File: src/rtl/cross_bar_pkg.sv
// Shared definitions for the 4x4 cross_bar: default sizing, address decode
// field, command encoding and the slave arbiter state type.
package cross_bar_pkg;

  localparam int unsigned N_MASTERS_DEF = 4;
  localparam int unsigned ADDR_SEL_MSB  = 31;
  localparam int unsigned ADDR_SEL_LSB  = 30;
  localparam int unsigned ADDR_SEL_W    = ADDR_SEL_MSB - ADDR_SEL_LSB + 1;

  localparam logic CMD_WRITE = 1'b0;
  localparam logic CMD_READ  = 1'b1;

  typedef enum logic [1:0] {
    ARB_IDLE,
    ARB_REQ,
    ARB_RESP
  } arb_state_t;

  // Slave index selected by a master address.
  function automatic logic [ADDR_SEL_W-1:0] addr_sel(input logic [31:0] addr);
    return addr[ADDR_SEL_MSB:ADDR_SEL_LSB];
  endfunction

endpackage

File: src/rtl/rr_pick.sv
// Combinational round-robin picker: returns the first set request bit found
// scanning ptr, ptr+1, ... modulo N. N must be a power of two so the index
// arithmetic wraps naturally.
// Ports:
//   req     - request vector
//   ptr     - highest-priority index
//   grant_c - one-hot of the picked request (zero when none)
//   idx_c   - index of the picked request (zero when none)
//   any_c   - at least one request is set
module rr_pick
  import cross_bar_pkg::*;
#(
  parameter  int unsigned N  = N_MASTERS_DEF,
  localparam int unsigned IW = $clog2(N)
) (
  input  logic [N-1:0]  req,
  input  logic [IW-1:0] ptr,
  output logic [N-1:0]  grant_c,
  output logic [IW-1:0] idx_c,
  output logic          any_c
);

  logic [IW-1:0] cand;

  // Scan from the far end back toward ptr so the nearest hit is written last.
  always_comb begin
    grant_c = '0;
    idx_c   = '0;
    any_c   = 1'b0;
    cand    = '0;
    for (int k = int'(N) - 1; k >= 0; k--) begin
      cand = ptr + IW'(k);
      if (req[cand]) begin
        idx_c = cand;
        any_c = 1'b1;
      end
    end
    if (any_c) grant_c[idx_c] = 1'b1;
  end

endmodule

File: src/rtl/cross_bar_slave_arbiter.sv
// Per-slave round-robin arbiter for the 4x4 cross_bar. The winning master owns
// the slave for the whole transaction: until ack for a write, until resp for a
// read. Drives the request-path grant and the response-path select.
// Optional watchdog: define CB_ARB_TIMEOUT_EN to abort transactions that see
// no completing ack/resp within TIMEOUT_CYCLES and pulse timeout_o.
// Ports:
//   clk, rst      - clock, synchronous active-high reset
//   req_i         - per-master request decoded for this slave
//   cmd_i         - per-master command (0 write, 1 read)
//   slave_ack_i   - slave accepted the request (pulse)
//   slave_resp_i  - slave read data valid (pulse)
//   grant_o       - one-hot request-path grant
//   resp_sel_o    - one-hot response-path select
//   owner_o       - index of current owner, valid while busy_o
//   busy_o        - slave is owned
//   timeout_o     - watchdog abort pulse (CB_ARB_TIMEOUT_EN only)
module cross_bar_slave_arbiter
  import cross_bar_pkg::*;
#(
  parameter  int unsigned N_MASTERS      = N_MASTERS_DEF,
  parameter  int unsigned TIMEOUT_CYCLES = 256,
  localparam int unsigned IW             = $clog2(N_MASTERS)
) (
  input  logic                 clk,
  input  logic                 rst,
  input  logic [N_MASTERS-1:0] req_i,
  input  logic [N_MASTERS-1:0] cmd_i,
  input  logic                 slave_ack_i,
  input  logic                 slave_resp_i,
  output logic [N_MASTERS-1:0] grant_o,
  output logic [N_MASTERS-1:0] resp_sel_o,
  output logic [IW-1:0]        owner_o,
`ifdef CB_ARB_TIMEOUT_EN
  output logic                 timeout_o,
`endif
  output logic                 busy_o
);

  arb_state_t           state_q, state_d;
  logic                 cmd_q, cmd_d;
  logic [IW-1:0]        ptr_q, ptr_d;
  logic [IW-1:0]        owner_d;
  logic [N_MASTERS-1:0] grant_d, resp_sel_d;

  logic [N_MASTERS-1:0] pick_onehot;
  logic [IW-1:0]        pick_idx;
  logic                 pick_any;

`ifdef CB_ARB_TIMEOUT_EN
  localparam int unsigned CW = $clog2(TIMEOUT_CYCLES + 1);
  logic [CW-1:0] cnt_q, cnt_d;
  logic          timeout_d;
  logic          expire;
`else
  logic unused_timeout_cfg;
  assign unused_timeout_cfg = ^TIMEOUT_CYCLES;
`endif

  rr_pick #(.N(N_MASTERS)) u_pick (
    .req     (req_i),
    .ptr     (ptr_q),
    .grant_c (pick_onehot),
    .idx_c   (pick_idx),
    .any_c   (pick_any)
  );

  // Next-state, owner bookkeeping and next registered outputs.
  always_comb begin
    state_d = state_q;
    owner_d = owner_o;
    cmd_d   = cmd_q;
    ptr_d   = ptr_q;
`ifdef CB_ARB_TIMEOUT_EN
    cnt_d     = '0;
    timeout_d = 1'b0;
    expire    = (cnt_q == CW'(TIMEOUT_CYCLES - 1));
`endif

    case (state_q)
      ARB_IDLE: begin
        // ack/resp are ignored here; only new requests matter.
        if (pick_any) begin
          state_d = ARB_REQ;
          owner_d = pick_idx;
          cmd_d   = |(cmd_i & pick_onehot);
        end
      end

      ARB_REQ: begin
`ifdef CB_ARB_TIMEOUT_EN
        cnt_d = cnt_q + CW'(1);
`endif
        // A completing ack beats an abort or a timeout in the same cycle.
        if (slave_ack_i) begin
          if (cmd_q == CMD_READ && !slave_resp_i) begin
            state_d = ARB_RESP;
`ifdef CB_ARB_TIMEOUT_EN
            cnt_d = '0;
`endif
          end else begin
            state_d = ARB_IDLE;
            ptr_d   = owner_o + IW'(1);
          end
        end else if (!req_i[owner_o]) begin
          state_d = ARB_IDLE;
          ptr_d   = owner_o + IW'(1);
        end
`ifdef CB_ARB_TIMEOUT_EN
        else if (expire) begin
          state_d   = ARB_IDLE;
          ptr_d     = owner_o + IW'(1);
          timeout_d = 1'b1;
        end
`endif
      end

      ARB_RESP: begin
`ifdef CB_ARB_TIMEOUT_EN
        cnt_d = cnt_q + CW'(1);
`endif
        if (slave_resp_i) begin
          state_d = ARB_IDLE;
          ptr_d   = owner_o + IW'(1);
        end
`ifdef CB_ARB_TIMEOUT_EN
        else if (expire) begin
          state_d   = ARB_IDLE;
          ptr_d     = owner_o + IW'(1);
          timeout_d = 1'b1;
        end
`endif
      end

      default: state_d = ARB_IDLE;
    endcase

    // Outputs follow the next state so they appear one cycle after the decision.
    grant_d    = '0;
    resp_sel_d = '0;
    if (state_d == ARB_REQ)  grant_d[owner_d]    = 1'b1;
    if (state_d == ARB_RESP) resp_sel_d[owner_d] = 1'b1;
  end

  // State, bookkeeping and output registers.
  always_ff @(posedge clk) begin
    if (rst) begin
      state_q    <= ARB_IDLE;
      cmd_q      <= CMD_WRITE;
      ptr_q      <= '0;
      owner_o    <= '0;
      grant_o    <= '0;
      resp_sel_o <= '0;
      busy_o     <= 1'b0;
`ifdef CB_ARB_TIMEOUT_EN
      cnt_q      <= '0;
      timeout_o  <= 1'b0;
`endif
    end else begin
      state_q    <= state_d;
      cmd_q      <= cmd_d;
      ptr_q      <= ptr_d;
      owner_o    <= owner_d;
      grant_o    <= grant_d;
      resp_sel_o <= resp_sel_d;
      busy_o     <= (state_d != ARB_IDLE);
`ifdef CB_ARB_TIMEOUT_EN
      cnt_q      <= cnt_d;
      timeout_o  <= timeout_d;
`endif
    end
  end

endmodule

File: config.mk
export PLATFORM = asap7
export DESIGN_NAME = cross_bar_slave_arbiter
export DESIGN_NICKNAME = d
export VERILOG_FILES = /design/src/rtl/cross_bar_pkg.sv /design/src/rtl/rr_pick.sv /design/src/rtl/cross_bar_slave_arbiter.sv
export SDC_FILE = /design/constraint.sdc
export NUM_CORES = 1
export LEC_CHECK = 0
export BUFFER_PORTS_ARGS = -buffer_cell BUFx2_ASAP7_75t_R
export CORE_UTILIZATION = 53
export CORNER = TC
export DETAILED_ROUTE_END_ITERATION = 10
export PLACE_DENSITY = 0.9
export SYNTH_ARGS = -nofsm -noshare
export SYNTH_HDL_FRONTEND = slang
export SYNTH_SLANG_ARGS = --single-unit
File: constraint.sdc
# times in ps, capacitances in fF
create_clock -name clk -period 280 [get_ports clk]
set_clock_uncertainty 20 [all_clocks]
set_input_delay 28 -clock clk [delete_from_list [all_inputs] [get_ports clk]]
set_output_delay 28 -clock clk [all_outputs]
set_load 1 [all_outputs]
# [After elaboration in Yosys (flattened, before gate mapping)]
# Index checks and enable logic that the tools add are counted.
[word_totals] ff_bits=16 inputBits=12 output_inout_bits=11 wordCells=78
[op_classes] add_sub_neg=4 magnitude_cmp=9 eq_ne=7 mux=36 n_bitwise=3 n_reduce_logical=12
[ops] op="2-bit two-way mux" count=15
[ops] op="2-bit by 3-bit < comparator with 1-bit output (second input constant)" count=7
[ops] op="1-bit two-way mux" count=11
[ops] op="1-bit binary-select mux with 2-bit select" count=5
[ops] op="3-bit inequality test (second input constant)" count=2
[ops] op="2-bit case mux with 3 select lines" count=1
[ops] op="2-bit by 1-bit adder with 2-bit output (second input constant)" count=2
[ops] op="2-bit adder (second input constant)" count=2
[ops] op="4-bit bitwise AND" count=1
[ops] op="1-bit demux with 2-bit select" count=2
[ops] op="2-bit by 1-bit equality test with 1-bit output (second input constant)" count=2
[ops] op="2-bit equality test (second input constant)" count=2
[ops] op="2-bit by 1-bit >= comparator with 1-bit output (second input constant)" count=2
[ops] op="4-bit two-way mux" count=1
[ops] op="2-bit case mux with 2 select lines" count=1
[ops] op="4-bit AND reduction" count=1
[ops] op="2-bit nonzero test" count=2
[ops] op="2-bit OR reduction" count=2
[ops] op="4-bit OR reduction" count=1
[ops] op="1-bit logical AND" count=3
[ops] op="2-bit zero test" count=1
[ops] op="2-bit inequality test (second input constant)" count=1
[ops] op="1-bit inverter" count=2
[ops] op="2-bit AND reduction" count=1
[ops] op="1-bit zero test" count=1

# [Longest topological paths before layout]
# Gate-level depths: netlist (run 1).
[logic_depth] ltp_word=14 depth_mapped=6 depth_no_buf=5

# [By module]
# A second synthesis (run 1) with hierarchy kept.
[unflattened] cells_unflattened=118 hier_area_um2=14.259
[by_module_without_submodules] mod="cross_bar_slave_arbiter" instances=1 cells_per_inst=85 area_each_um2=10.950 seq_area_each_um2=4.666
[by_module_without_submodules] mod="rr_pick" instances=1 cells_per_inst=33 area_each_um2=3.310 seq_area_each_um2=0.000

# [Worst setup path before layout (run 1)]
# No wires, ideal clock.
[synth_path] path_kind="register to register" startpoint="register owner_o[0]" endpoint="register grant_o[1]" arrival_time_ps=217.6 path_slack_ps=22.2 path_stages_with_launch=7 path_cell_list="DFFHQNx1 BUFx6f NAND2x1 OA211x2 OR5x1 NAND2x2 AND3x2"
[synth_via] elab_chain_len=8 word_cells_on_any_way=15 cone_classes="order compare: 2; eq/ne: 1; mux: 9; bitwise: 1; reduce/logical: 2"
[synth_rtl] element="start: declaration" line="cross_bar_slave_arbiter.sv:32" rtl="output logic [IW-1:0] owner_o,"
[synth_rtl] element="start signal: assignment" line="cross_bar_slave_arbiter.sv:162" rtl="owner_o <= owner_d;"
[synth_rtl] element="1-bit binary-select mux with 2-bit select" line="cross_bar_slave_arbiter.sv:104" rtl="end else if (!req_i[owner_o]) begin"
[synth_rtl] element="1-bit two-way mux (implied by the code)" line="cross_bar_slave_arbiter.sv:104"
[synth_rtl] element="2-bit two-way mux" line="cross_bar_slave_arbiter.sv:104"
[synth_rtl] element="2-bit two-way mux" line="cross_bar_slave_arbiter.sv:94" rtl="if (slave_ack_i) begin"
[synth_rtl] element="2-bit case mux with 3 select lines" line="cross_bar_slave_arbiter.sv:79" rtl="case (state_q)"
[synth_rtl] element="2-bit by 1-bit equality test with 1-bit output" line="cross_bar_slave_arbiter.sv:140" rtl="if (state_d == ARB_REQ) grant_d[owner_d] = 1'b1;"
[synth_rtl] element="1-bit inverter (no line)"
[synth_rtl] element="2-bit OR reduction (no line)"
[synth_rtl] element="end signal: assignment" line="cross_bar_slave_arbiter.sv:163" rtl="grant_o <= grant_d;"
[synth_rtl] element="end: declaration" line="cross_bar_slave_arbiter.sv:30" rtl="output logic [N_MASTERS-1:0] grant_o,"
# Parallel ways exist; a longest one is shown, timed or not. The select of a mux whose other input is x is not followed.
# A chain may end at the register's enable or synchronous reset.

# [Worst setup path after layout (run 1)]
[layout_path] startpoint="register ptr_q[1]" endpoint="register grant_o[0]"
[layout_via] elab_chain_len=13 word_cells_on_any_way=31 cone_classes="add/sub: 3; order compare: 2; eq/ne: 1; mux: 22; bitwise: 1; reduce/logical: 2"
[layout_rtl] element="start: declaration" line="cross_bar_slave_arbiter.sv:41" rtl="logic [IW-1:0] ptr_q, ptr_d;"
[layout_rtl] element="start signal: assignment" line="cross_bar_slave_arbiter.sv:161" rtl="ptr_q <= ptr_d;"
[layout_rtl] element="2-bit adder" line="rr_pick.sv:32" rtl="cand = ptr + IW'(k);"
[layout_rtl] element="1-bit binary-select mux with 2-bit select" line="rr_pick.sv:33" rtl="if (req[cand]) begin"
[layout_rtl] element="1-bit two-way mux (implied by the code)" line="rr_pick.sv:33"
[layout_rtl] element="2-bit two-way mux / 1-bit two-way mux (equally long branches) (4 in series)" line="rr_pick.sv:33"
[layout_rtl] element="2-bit two-way mux" line="cross_bar_slave_arbiter.sv:82" rtl="if (pick_any) begin"
[layout_rtl] element="2-bit two-way mux" line="cross_bar_slave_arbiter.sv:79"
[layout_rtl] element="2-bit by 3-bit < comparator with 1-bit output (implied by the code) / 2-bit by 1-bit >= comparator with 1-bit output (equally long branches)" line="cross_bar_slave_arbiter.sv:140"
[layout_rtl] element="1-bit logical AND (implied by the code)" line="cross_bar_slave_arbiter.sv:140"
[layout_rtl] element="1-bit two-way mux (implied by the code)" line="cross_bar_slave_arbiter.sv:140"
[layout_rtl] element="1-bit demux with 2-bit select" line="cross_bar_slave_arbiter.sv:140"
# Parallel ways exist; a longest one is shown, timed or not. The select of a mux whose other input is x is not followed.

==> impl_metrics.prom, run 1 <==
# TYPE chip_impl_metric gauge
chip_impl_info{name="cts_tree",value="built"} 1
chip_impl_metric{name="cp_data_arrival_time",unit="ps"} 278
chip_impl_metric{name="global_route.usage.total",unit="%"} 6.48
chip_impl_metric{name="setup_violations",unit=""} 0
chip_impl_metric{name="final_cell_count_no_fill",unit=""} 165
chip_impl_metric{name="clock_tree.buffer_depth",unit=""} 2
chip_impl_metric{name="std_cell_rows",unit=""} 17
chip_impl_metric{name="die_width",unit="um"} 6.89
chip_impl_metric{name="starting_density_of_the_core",unit="%"} 56.9
chip_impl_metric{name="intPower",unit="uW"} 125
chip_impl_metric{name="worstRegToRegCells",unit=""} 5
chip_impl_metric{name="netlist.area_leader.share",unit="%"} 36.7
chip_impl_metric{name="finalCritPeriodShare",unit="%"} 94.8
chip_impl_metric{name="final_core_area_utilization",unit="%"} 70.5
chip_impl_info{name="outcome",value="finished clean"} 1
chip_impl_info{name="rsz0062_at_grt",value="false"} 1
chip_impl_metric{name="grt_pass1_wl",unit="um"} 397
chip_impl_metric{name="setup_tns",unit="ps"} 0
chip_impl_metric{name="p_seq_share",unit="%"} 45.4
chip_impl_metric{name="avgViaCountPerCell",unit=""} 6.06
chip_impl_info{name="root_driver",value="BUFx2_ASAP7_75t_R"} 1
chip_impl_metric{name="comb_power_share",unit="%"} 32.5
chip_impl_metric{name="h_tree_depth",unit=""} 1
chip_impl_metric{name="asyncSetResetFlopFracSynth",unit="%"} 0
chip_impl_metric{name="critical_path_required",unit="ps"} 293
chip_impl_metric{name="first_global_vias",unit=""} 939
chip_impl_metric{name="cts.repair.resized",unit=""} 0
chip_impl_metric{name="gp_routability_congestion",unit=""} 0.471
chip_impl_metric{name="synth-seq-area-share",unit="%"} 36.7
chip_impl_metric{name="postRouteAntennaNets",unit=""} 0
chip_impl_metric{name="dpl.hpwl",unit="um"} 193
chip_impl_metric{name="cts-buffers-inserted",unit=""} 3
chip_impl_metric{name="grt_overflow",unit=""} 0
chip_impl_metric{name="power",unit="uW"} 183
chip_impl_info{name="most-common-layout-cells",value="BUFx2_ASAP7_75t_R, INVx1_ASAP7_75t_R, DFFHQNx1_ASAP7_75t_R"} 1
chip_impl_info{name="most_area_consuming_cells_after_synthesis",value="DFFHQNx1_ASAP7_75t_R, INVx1_ASAP7_75t_R, AND2x2_ASAP7_75t_R, AND3x1_ASAP7_75t_R, OA211x2_ASAP7_75t_R"} 1
chip_impl_metric{name="ff2ff_setup_slack",unit="ps"} 15
chip_impl_metric{name="postSynthRegisterBits",unit=""} 16
chip_impl_info{name="layout.cells.most_common",value="BUFx2_ASAP7_75t_R"} 1
chip_impl_info{name="critPathLaunchType",value="register"} 1
chip_impl_info{name="worst-setup-path-type",value="reg2reg"} 1
chip_impl_metric{name="route.final.wire_length",unit="um"} 234
chip_impl_metric{name="max_freq",unit="MHz"} 3770
chip_impl_metric{name="yosysWarningCount",unit=""} 1
chip_impl_metric{name="mappedNetlistArea",unit="sq um"} 12.7
chip_impl_info{name="worstReg2RegEnd",value="grant_o[0]"} 1
chip_impl_metric{name="hold-path-cell-count",unit=""} 3
chip_impl_metric{name="power.switching_fraction",unit="%"} 31.7
chip_impl_metric{name="hold_violations",unit=""} 0
chip_impl_metric{name="vdd_ir_drop_max",unit="uV"} 5000
chip_impl_info{name="synthFlopType",value="DFFHQNx1_ASAP7_75t_R"} 1
chip_impl_metric{name="drt_iter0_markers",unit=""} 21
chip_impl_metric{name="routed-via-count",unit=""} 1000
chip_impl_metric{name="post-cts-setup-buffers",unit=""} 0
chip_impl_metric{name="average_footprint_of_a_synthesized_cell",unit="sq um"} 0.123
chip_impl_info{name="min_path_type",value="in2reg"} 1
chip_impl_info{name="regToRegStartpoint",value="ptr_q[1]"} 1
chip_impl_metric{name="io_pins",unit=""} 23
chip_impl_metric{name="worst_slew_margin_rel",unit="%"} 81.5
chip_impl_metric{name="floorplan.core_area",unit="sq um"} 22.3
chip_impl_metric{name="nNetsFinal",unit=""} 144
chip_impl_metric{name="power.share.clock",unit="%"} 22.1
chip_impl_info{name="hold-path-endpoint",value="ptr_q[0]"} 1
chip_impl_metric{name="detail_route.first_pass.iterations",unit=""} 4
chip_impl_metric{name="p_sw",unit="uW"} 57.9
chip_impl_metric{name="worst_skew_pair.late_latency",unit="ps"} 46
chip_impl_metric{name="period_minus_slack",unit="ps"} 265
chip_impl_metric{name="worst_max_slew_pin_slew",unit="ps"} 59.1
chip_impl_metric{name="die_area",unit="sq um"} 47.5
chip_impl_metric{name="die_height",unit="um"} 6.89
chip_impl_metric{name="drc_violations",unit=""} 0
chip_impl_metric{name="critical_path.max_fanout",unit=""} 7
chip_impl_metric{name="cts.sinks",unit=""} 16
chip_impl_metric{name="drv_cap",unit=""} 0
chip_impl_metric{name="synth_cell_types",unit=""} 28
chip_impl_metric{name="drive_gt1_share",unit="%"} 45.0
chip_impl_info{name="min_from",value="slave_resp_i"} 1
chip_impl_metric{name="placed_cells",unit=""} 158
chip_impl_info{name="synth.largest_area_cell",value="DFFHQNx1_ASAP7_75t_R"} 1
chip_impl_metric{name="placement.io_buffers",unit=""} 22
chip_impl_metric{name="mappedNetlistNets",unit=""} 115
chip_impl_metric{name="antenna-diode-count",unit=""} 0
chip_impl_metric{name="grt_start_max_net_pins",unit=""} 10
chip_impl_metric{name="timing_max_transition_violations_final",unit=""} 0
chip_impl_metric{name="total_leakage_power",unit="uW"} 0.0129
chip_impl_metric{name="detailed_route_wire_length_per_cell",unit="um"} 1.42
chip_impl_metric{name="fillcell_total",unit=""} 119
chip_impl_metric{name="area_delta_synth_final",unit="%"} 23.8
chip_impl_metric{name="syn_inst",unit=""} 103
chip_impl_metric{name="clk_pin_slew",unit="ps"} 32
chip_impl_info{name="cp-end-kind",value="register"} 1
chip_impl_metric{name="power.density_cell_area",unit="nW/um^2"} 11600
logic make-up after synthesis:
| logic type | Yosys count | synth area share, % |
|---|---|---|
| flops | 16 | 36.7 |
| buf+inv | 23 | 9.07 |
| compound gates | 24 | 23.0 |
| xor+xnor | 1 | 1.26 |
| simple gates | 39 | 30.0 |
cells in the mapped netlist (2+ instances only):
cell and n:
AND2x2_ASAP7_75t_R 9, AND3x1_ASAP7_75t_R 8, AND3x2_ASAP7_75t_R 5, AO21x1_ASAP7_75t_R 5, AO221x1_ASAP7_75t_R 2, AO22x1_ASAP7_75t_R 2, AOI21x1_ASAP7_75t_R 3, AOI22x1_ASAP7_75t_R 2
DFFHQNx1_ASAP7_75t_R 16, INVx1_ASAP7_75t_R 20, NAND2x1_ASAP7_75t_R 3, NAND2x2_ASAP7_75t_R 2, NAND3x1_ASAP7_75t_R 2, NOR2x1_ASAP7_75t_R 2, OA211x2_ASAP7_75t_R 5, OA21x2_ASAP7_75t_R 2
OR2x2_ASAP7_75t_R 2, OR3x1_ASAP7_75t_R 3
flip-flops by register name, indices dropped and copies added, names as in the netlist:
signal and count:
grant_o 4, resp_sel_o 4, owner_o 2, ptr_q 2, state_q 2, busy_o 1, cmd_q 1
critical path, cell delays in order, from the launching register on:
cell and delay [ps]:
DFFHQNx1_ASAP7_75t_R 75, INVx1_ASAP7_75t_R 29, AO21x1_ASAP7_75t_R 27, AO221x1_ASAP7_75t_R 38
AO21x1_ASAP7_75t_R 32, AND3x2_ASAP7_75t_R 31
power groups by stage:
stage	Combinational (uW)	Clock, uW	Sequential, uW
3_5_place_dp	57.8	0	85.8
4_1_cts	59.1	40.2	82.8
2_1_floorplan	47.5	0	84.5
3_3_place_gp	57.0	0	85.6
5_1_grt	62.1	43.6	83.1
6_report	59.4	40.3	82.8
metrics by stage:
stage	area [sq um]	hold WS [ps]	worst slack, ps
2_1_floorplan	12.7	27.4	22.2
3_3_place_gp	15.2	48.9	19.1
3_5_place_dp	15.2	48.6	17.7
4_1_cts	15.7	2.87	17.5
5_1_grt	15.7	2.51	8.15
6_report	15.7	2.68	14.7
how the worst max path moves through the flow:
stage                     from          to  slack, ps  depth (start not counted)
floorplan           owner_o[0]  grant_o[1]         22                          6
global placement    owner_o[1]  grant_o[2]         19                          5
detailed placement  owner_o[1]  grant_o[3]         18                          5
CTS                   ptr_q[1]       cmd_q         17                          5
global route          ptr_q[1]  grant_o[3]          8                          5
finish                ptr_q[1]  grant_o[0]         15                          5
layout make-up:
cell class	count	area [sq um]	share of cell area (%)
sequential	16	4.67	29.7
tap	34	0.991	6.31
timing repair buffer	26	1.91	12.2
clock buffer	4	0.335	2.13
multi-input combinational	64	6.88	43.8
inverter	21	0.933	5.94
repair_timing:
action	in CTS	in global routing
hold buffers	3	0
endpoints found under the hold margin	2	0
setup endpoints to repair	0	0
layer usage:
layer  wire length, um  track usage, %
M7                   0               0
M6                   0               0
M5                  19            4.03
M4                  19            1.03
M3                 115            13.1
M2                  81            13.4
No activity file was read; power rests on OpenSTA's default activity.
==> run 2: changes to the inputs <==
--- a/constraint.sdc
+++ b/constraint.sdc
@@ -5,2 +5,2 @@
 set_output_delay 28 -clock clk [all_outputs]
-set_load 1 [all_outputs]
+set_load 10 [all_outputs]
==> run 2 against run 1 <==
Sequential share of layout area fell by 0.055 points. First-iteration DRC count up 29%. Flip-flop and latch count unchanged. Cell area increased by 0.19%. Core utilization up 0.13 points. Register-to-register slack worse by 2 ps. Power is 7.1% higher. Via count up 2.4%. Maximum frequency is 0.93% lower. Hold slack got worse by 2.5 ps. Critical path depth did not move. Global-route usage decreased by 0.24 points.
==> impl_metrics.prom, run 2 (synthesized netlist as in run 1, its figures left out) <==
# TYPE chip_impl_metric gauge
chip_impl_metric{name="cts-buffers-inserted",unit=""} 3
chip_impl_info{name="worstReg2RegEnd",value="grant_o[3]"} 1
chip_impl_metric{name="grt_pass1_wl",unit="um"} 397
chip_impl_metric{name="floorplan.core_area",unit="sq um"} 22.3
chip_impl_metric{name="avgViaCountPerCell",unit=""} 6.21
chip_impl_metric{name="routed-via-count",unit=""} 1024
chip_impl_metric{name="cts.sinks",unit=""} 16
chip_impl_metric{name="post-cts-setup-buffers",unit=""} 0
chip_impl_info{name="cts_tree",value="built"} 1
chip_impl_metric{name="cp_slowest_stage_delay",unit="ps"} 75
chip_impl_metric{name="drive_gt1_share",unit="%"} 45.0
chip_impl_info{name="hold-path-endpoint",value="cmd_q"} 1
chip_impl_metric{name="gp_routability_congestion",unit=""} 0.474
chip_impl_metric{name="postCtsHoldBufs",unit=""} 2
chip_impl_metric{name="critical_path.max_fanout",unit=""} 6
chip_impl_metric{name="wl_m2",unit="um"} 85
chip_impl_metric{name="postLayoutCellArea",unit="sq um"} 15.7
chip_impl_metric{name="hold-path-cell-count",unit=""} 3
chip_impl_metric{name="detailed_route_wire_length_per_cell",unit="um"} 1.39
chip_impl_metric{name="hold_violations",unit=""} 0
chip_impl_metric{name="die_area",unit="sq um"} 47.5
chip_impl_info{name="most-common-layout-cells",value="BUFx2_ASAP7_75t_R, INVx1_ASAP7_75t_R, DFFHQNx1_ASAP7_75t_R"} 1
chip_impl_metric{name="drv_cap",unit=""} 0
chip_impl_info{name="critical-path-slowest-cell",value="DFFHQNx1_ASAP7_75t_R"} 1
chip_impl_metric{name="total_leakage_power",unit="uW"} 0.0130
chip_impl_metric{name="die_height",unit="um"} 6.89
chip_impl_info{name="layout.cells.most_common",value="BUFx2_ASAP7_75t_R"} 1
chip_impl_info{name="min_path_type",value="in2reg"} 1
chip_impl_metric{name="critical_path_required",unit="ps"} 292
chip_impl_metric{name="placed_cells",unit=""} 159
chip_impl_info{name="largestRegisters",value="grant_o (4), resp_sel_o (4)"} 1
chip_impl_metric{name="die_width",unit="um"} 6.89
chip_impl_info{name="min_from",value="rst"} 1
chip_impl_metric{name="antenna-diode-count",unit=""} 0
chip_impl_metric{name="drc_violations",unit=""} 0
chip_impl_metric{name="grt_start_max_net_pins",unit=""} 10
chip_impl_info{name="crit_chain",value="NAND2x1 -> OA211x2 -> OR5x1 -> NAND2x2 -> AND3x2"} 1
chip_impl_metric{name="multiInputGateArea",unit="sq um"} 6.88
chip_impl_metric{name="route.final.wire_length",unit="um"} 230
chip_impl_metric{name="period_minus_slack",unit="ps"} 268
chip_impl_metric{name="setup_tns",unit="ps"} 0
chip_impl_metric{name="vdd_ir_drop_max",unit="uV"} 5550
chip_impl_metric{name="cp_data_arrival_time",unit="ps"} 280
chip_impl_metric{name="worst_slew_margin_rel",unit="%"} 82.5
chip_impl_metric{name="finalCritPeriodShare",unit="%"} 95.7
chip_impl_info{name="root_driver",value="BUFx2_ASAP7_75t_R"} 1
chip_impl_metric{name="io_pins",unit=""} 23
chip_impl_info{name="outcome",value="finished clean"} 1
chip_impl_metric{name="fillcell_total",unit=""} 114
chip_impl_info{name="rsz0062_at_grt",value="false"} 1
chip_impl_metric{name="clk_pin_slew",unit="ps"} 31
chip_impl_metric{name="worst_max_slew_pin_slew",unit="ps"} 56.1
chip_impl_metric{name="first_global_vias",unit=""} 956
chip_impl_info{name="regToRegStartpoint",value="owner_o[0]"} 1
chip_impl_info{name="critPathLaunchType",value="register"} 1
chip_impl_metric{name="std_cell_rows",unit=""} 17
chip_impl_metric{name="regArea",unit="sq um"} 4.67
chip_impl_metric{name="nNetsFinal",unit=""} 144
chip_impl_metric{name="grt_overflow",unit=""} 0
chip_impl_info{name="cp-end-kind",value="register"} 1
chip_impl_metric{name="worstRegToRegCells",unit=""} 5
chip_impl_metric{name="placement.cell_area",unit="sq um"} 15.3
chip_impl_metric{name="starting_density_of_the_core",unit="%"} 56.9
chip_impl_metric{name="global_route.usage.total",unit="%"} 6.24
chip_impl_metric{name="h_tree_depth",unit=""} 1
chip_impl_metric{name="postRouteAntennaNets",unit=""} 0
chip_impl_metric{name="setup_violations",unit=""} 0
chip_impl_metric{name="cts.repair.resized",unit=""} 0
chip_impl_metric{name="placement.io_buffers",unit=""} 22
chip_impl_metric{name="final_cell_count_no_fill",unit=""} 165
chip_impl_metric{name="clock_tree.buffer_depth",unit=""} 2
chip_impl_metric{name="wl_m4",unit="um"} 16
chip_impl_metric{name="drt_iter0_markers",unit=""} 27
chip_impl_metric{name="m3_length",unit="um"} 110
chip_impl_metric{name="power.density_cell_area",unit="nW/um^2"} 12400
chip_impl_metric{name="detail_route.first_pass.iterations",unit=""} 2
chip_impl_info{name="worst-setup-path-type",value="reg2reg"} 1
chip_impl_metric{name="timing_max_transition_violations_final",unit=""} 0
chip_impl_metric{name="worst_skew_pair.late_latency",unit="ps"} 45
chip_impl_metric{name="area_delta_synth_final",unit="%"} 24.0
chip_impl_metric{name="ff2ff_setup_slack",unit="ps"} 12
chip_impl_metric{name="dpl.hpwl",unit="um"} 195
chip_impl_metric{name="max_freq",unit="MHz"} 3730
-- run 2: cell count changes in the layout (fill, tap and decap cells not counted) --
cell,before,now
INVx3_ASAP7_75t_R,0,1
BUFx3_ASAP7_75t_R,1,2
BUFx2_ASAP7_75t_R,28,27
INVx2_ASAP7_75t_R,1,0
-- run 2: how the worst max path moves through the flow --
stage / from / slack (ps) / endpoint
after global routing: owner_o[0] / 7 / grant_o[2]
final: owner_o[0] / 12 / grant_o[3]
after global placement: owner_o[0] / 21 / grant_o[1]
after detailed placement: owner_o[0] / 17 / grant_o[1]
after floorplan: owner_o[1] / 4 / grant_o[1]
after CTS: owner_o[0] / 15 / grant_o[3]
-- run 2: cell type report --
class / count / area share [%]
repair buffers: 26 / 12.2
flip-flops and latches: 16 / 29.6
clock buffers: 4 / 2.13
inverters: 21 / 6.02
multi-input cells: 64 / 43.7
well taps: 34 / 6.30
-- run 2: stage by stage --
stage | total power (uW) | setup slack (ps) | hold WS (ps) | util, %
final | 195 | 12.2 | 0.226 | 70.6
after global routing | 201 | 6.93 | 1.17 | 70.6
after CTS | 195 | 15.3 | 0.731 | 70.6
after detailed placement | 158 | 16.6 | 48.5 | 68.4
after global placement | 157 | 21.4 | 47.2 | 68.4
after floorplan | 145 | 4.22 | 27.4 | -
-- run 2: report_power, final --
group / internal [uW] / total, uW / switching, uW
clock: 17.6 / 39.8 / 22.2
sequential: 77.1 / 82.8 / 5.68
combinational: 30.7 / 72.9 / 42.2
total: 125 / 195 / 70.1
-- run 2: critical path, delay by kind of cell (launching register included) --
kind               cells  cell delay [ps]
AOI/OAI and AO/OA      1               37
and+or+nand+nor        4              121
DFF                    1               75
-- run 2: routing by layer --
layer / GRT usage, % / vias up / part of all wire [%]
M4: 1.46 / 21 / 7.0
M1: - / 408 / -
M2: 12.9 / 532 / 37
M6: 0 / 0 / 0
M5: 3.68 / 0 / 7.8
M7: 0 / - / 0
M3: 12.4 / 63 / 48
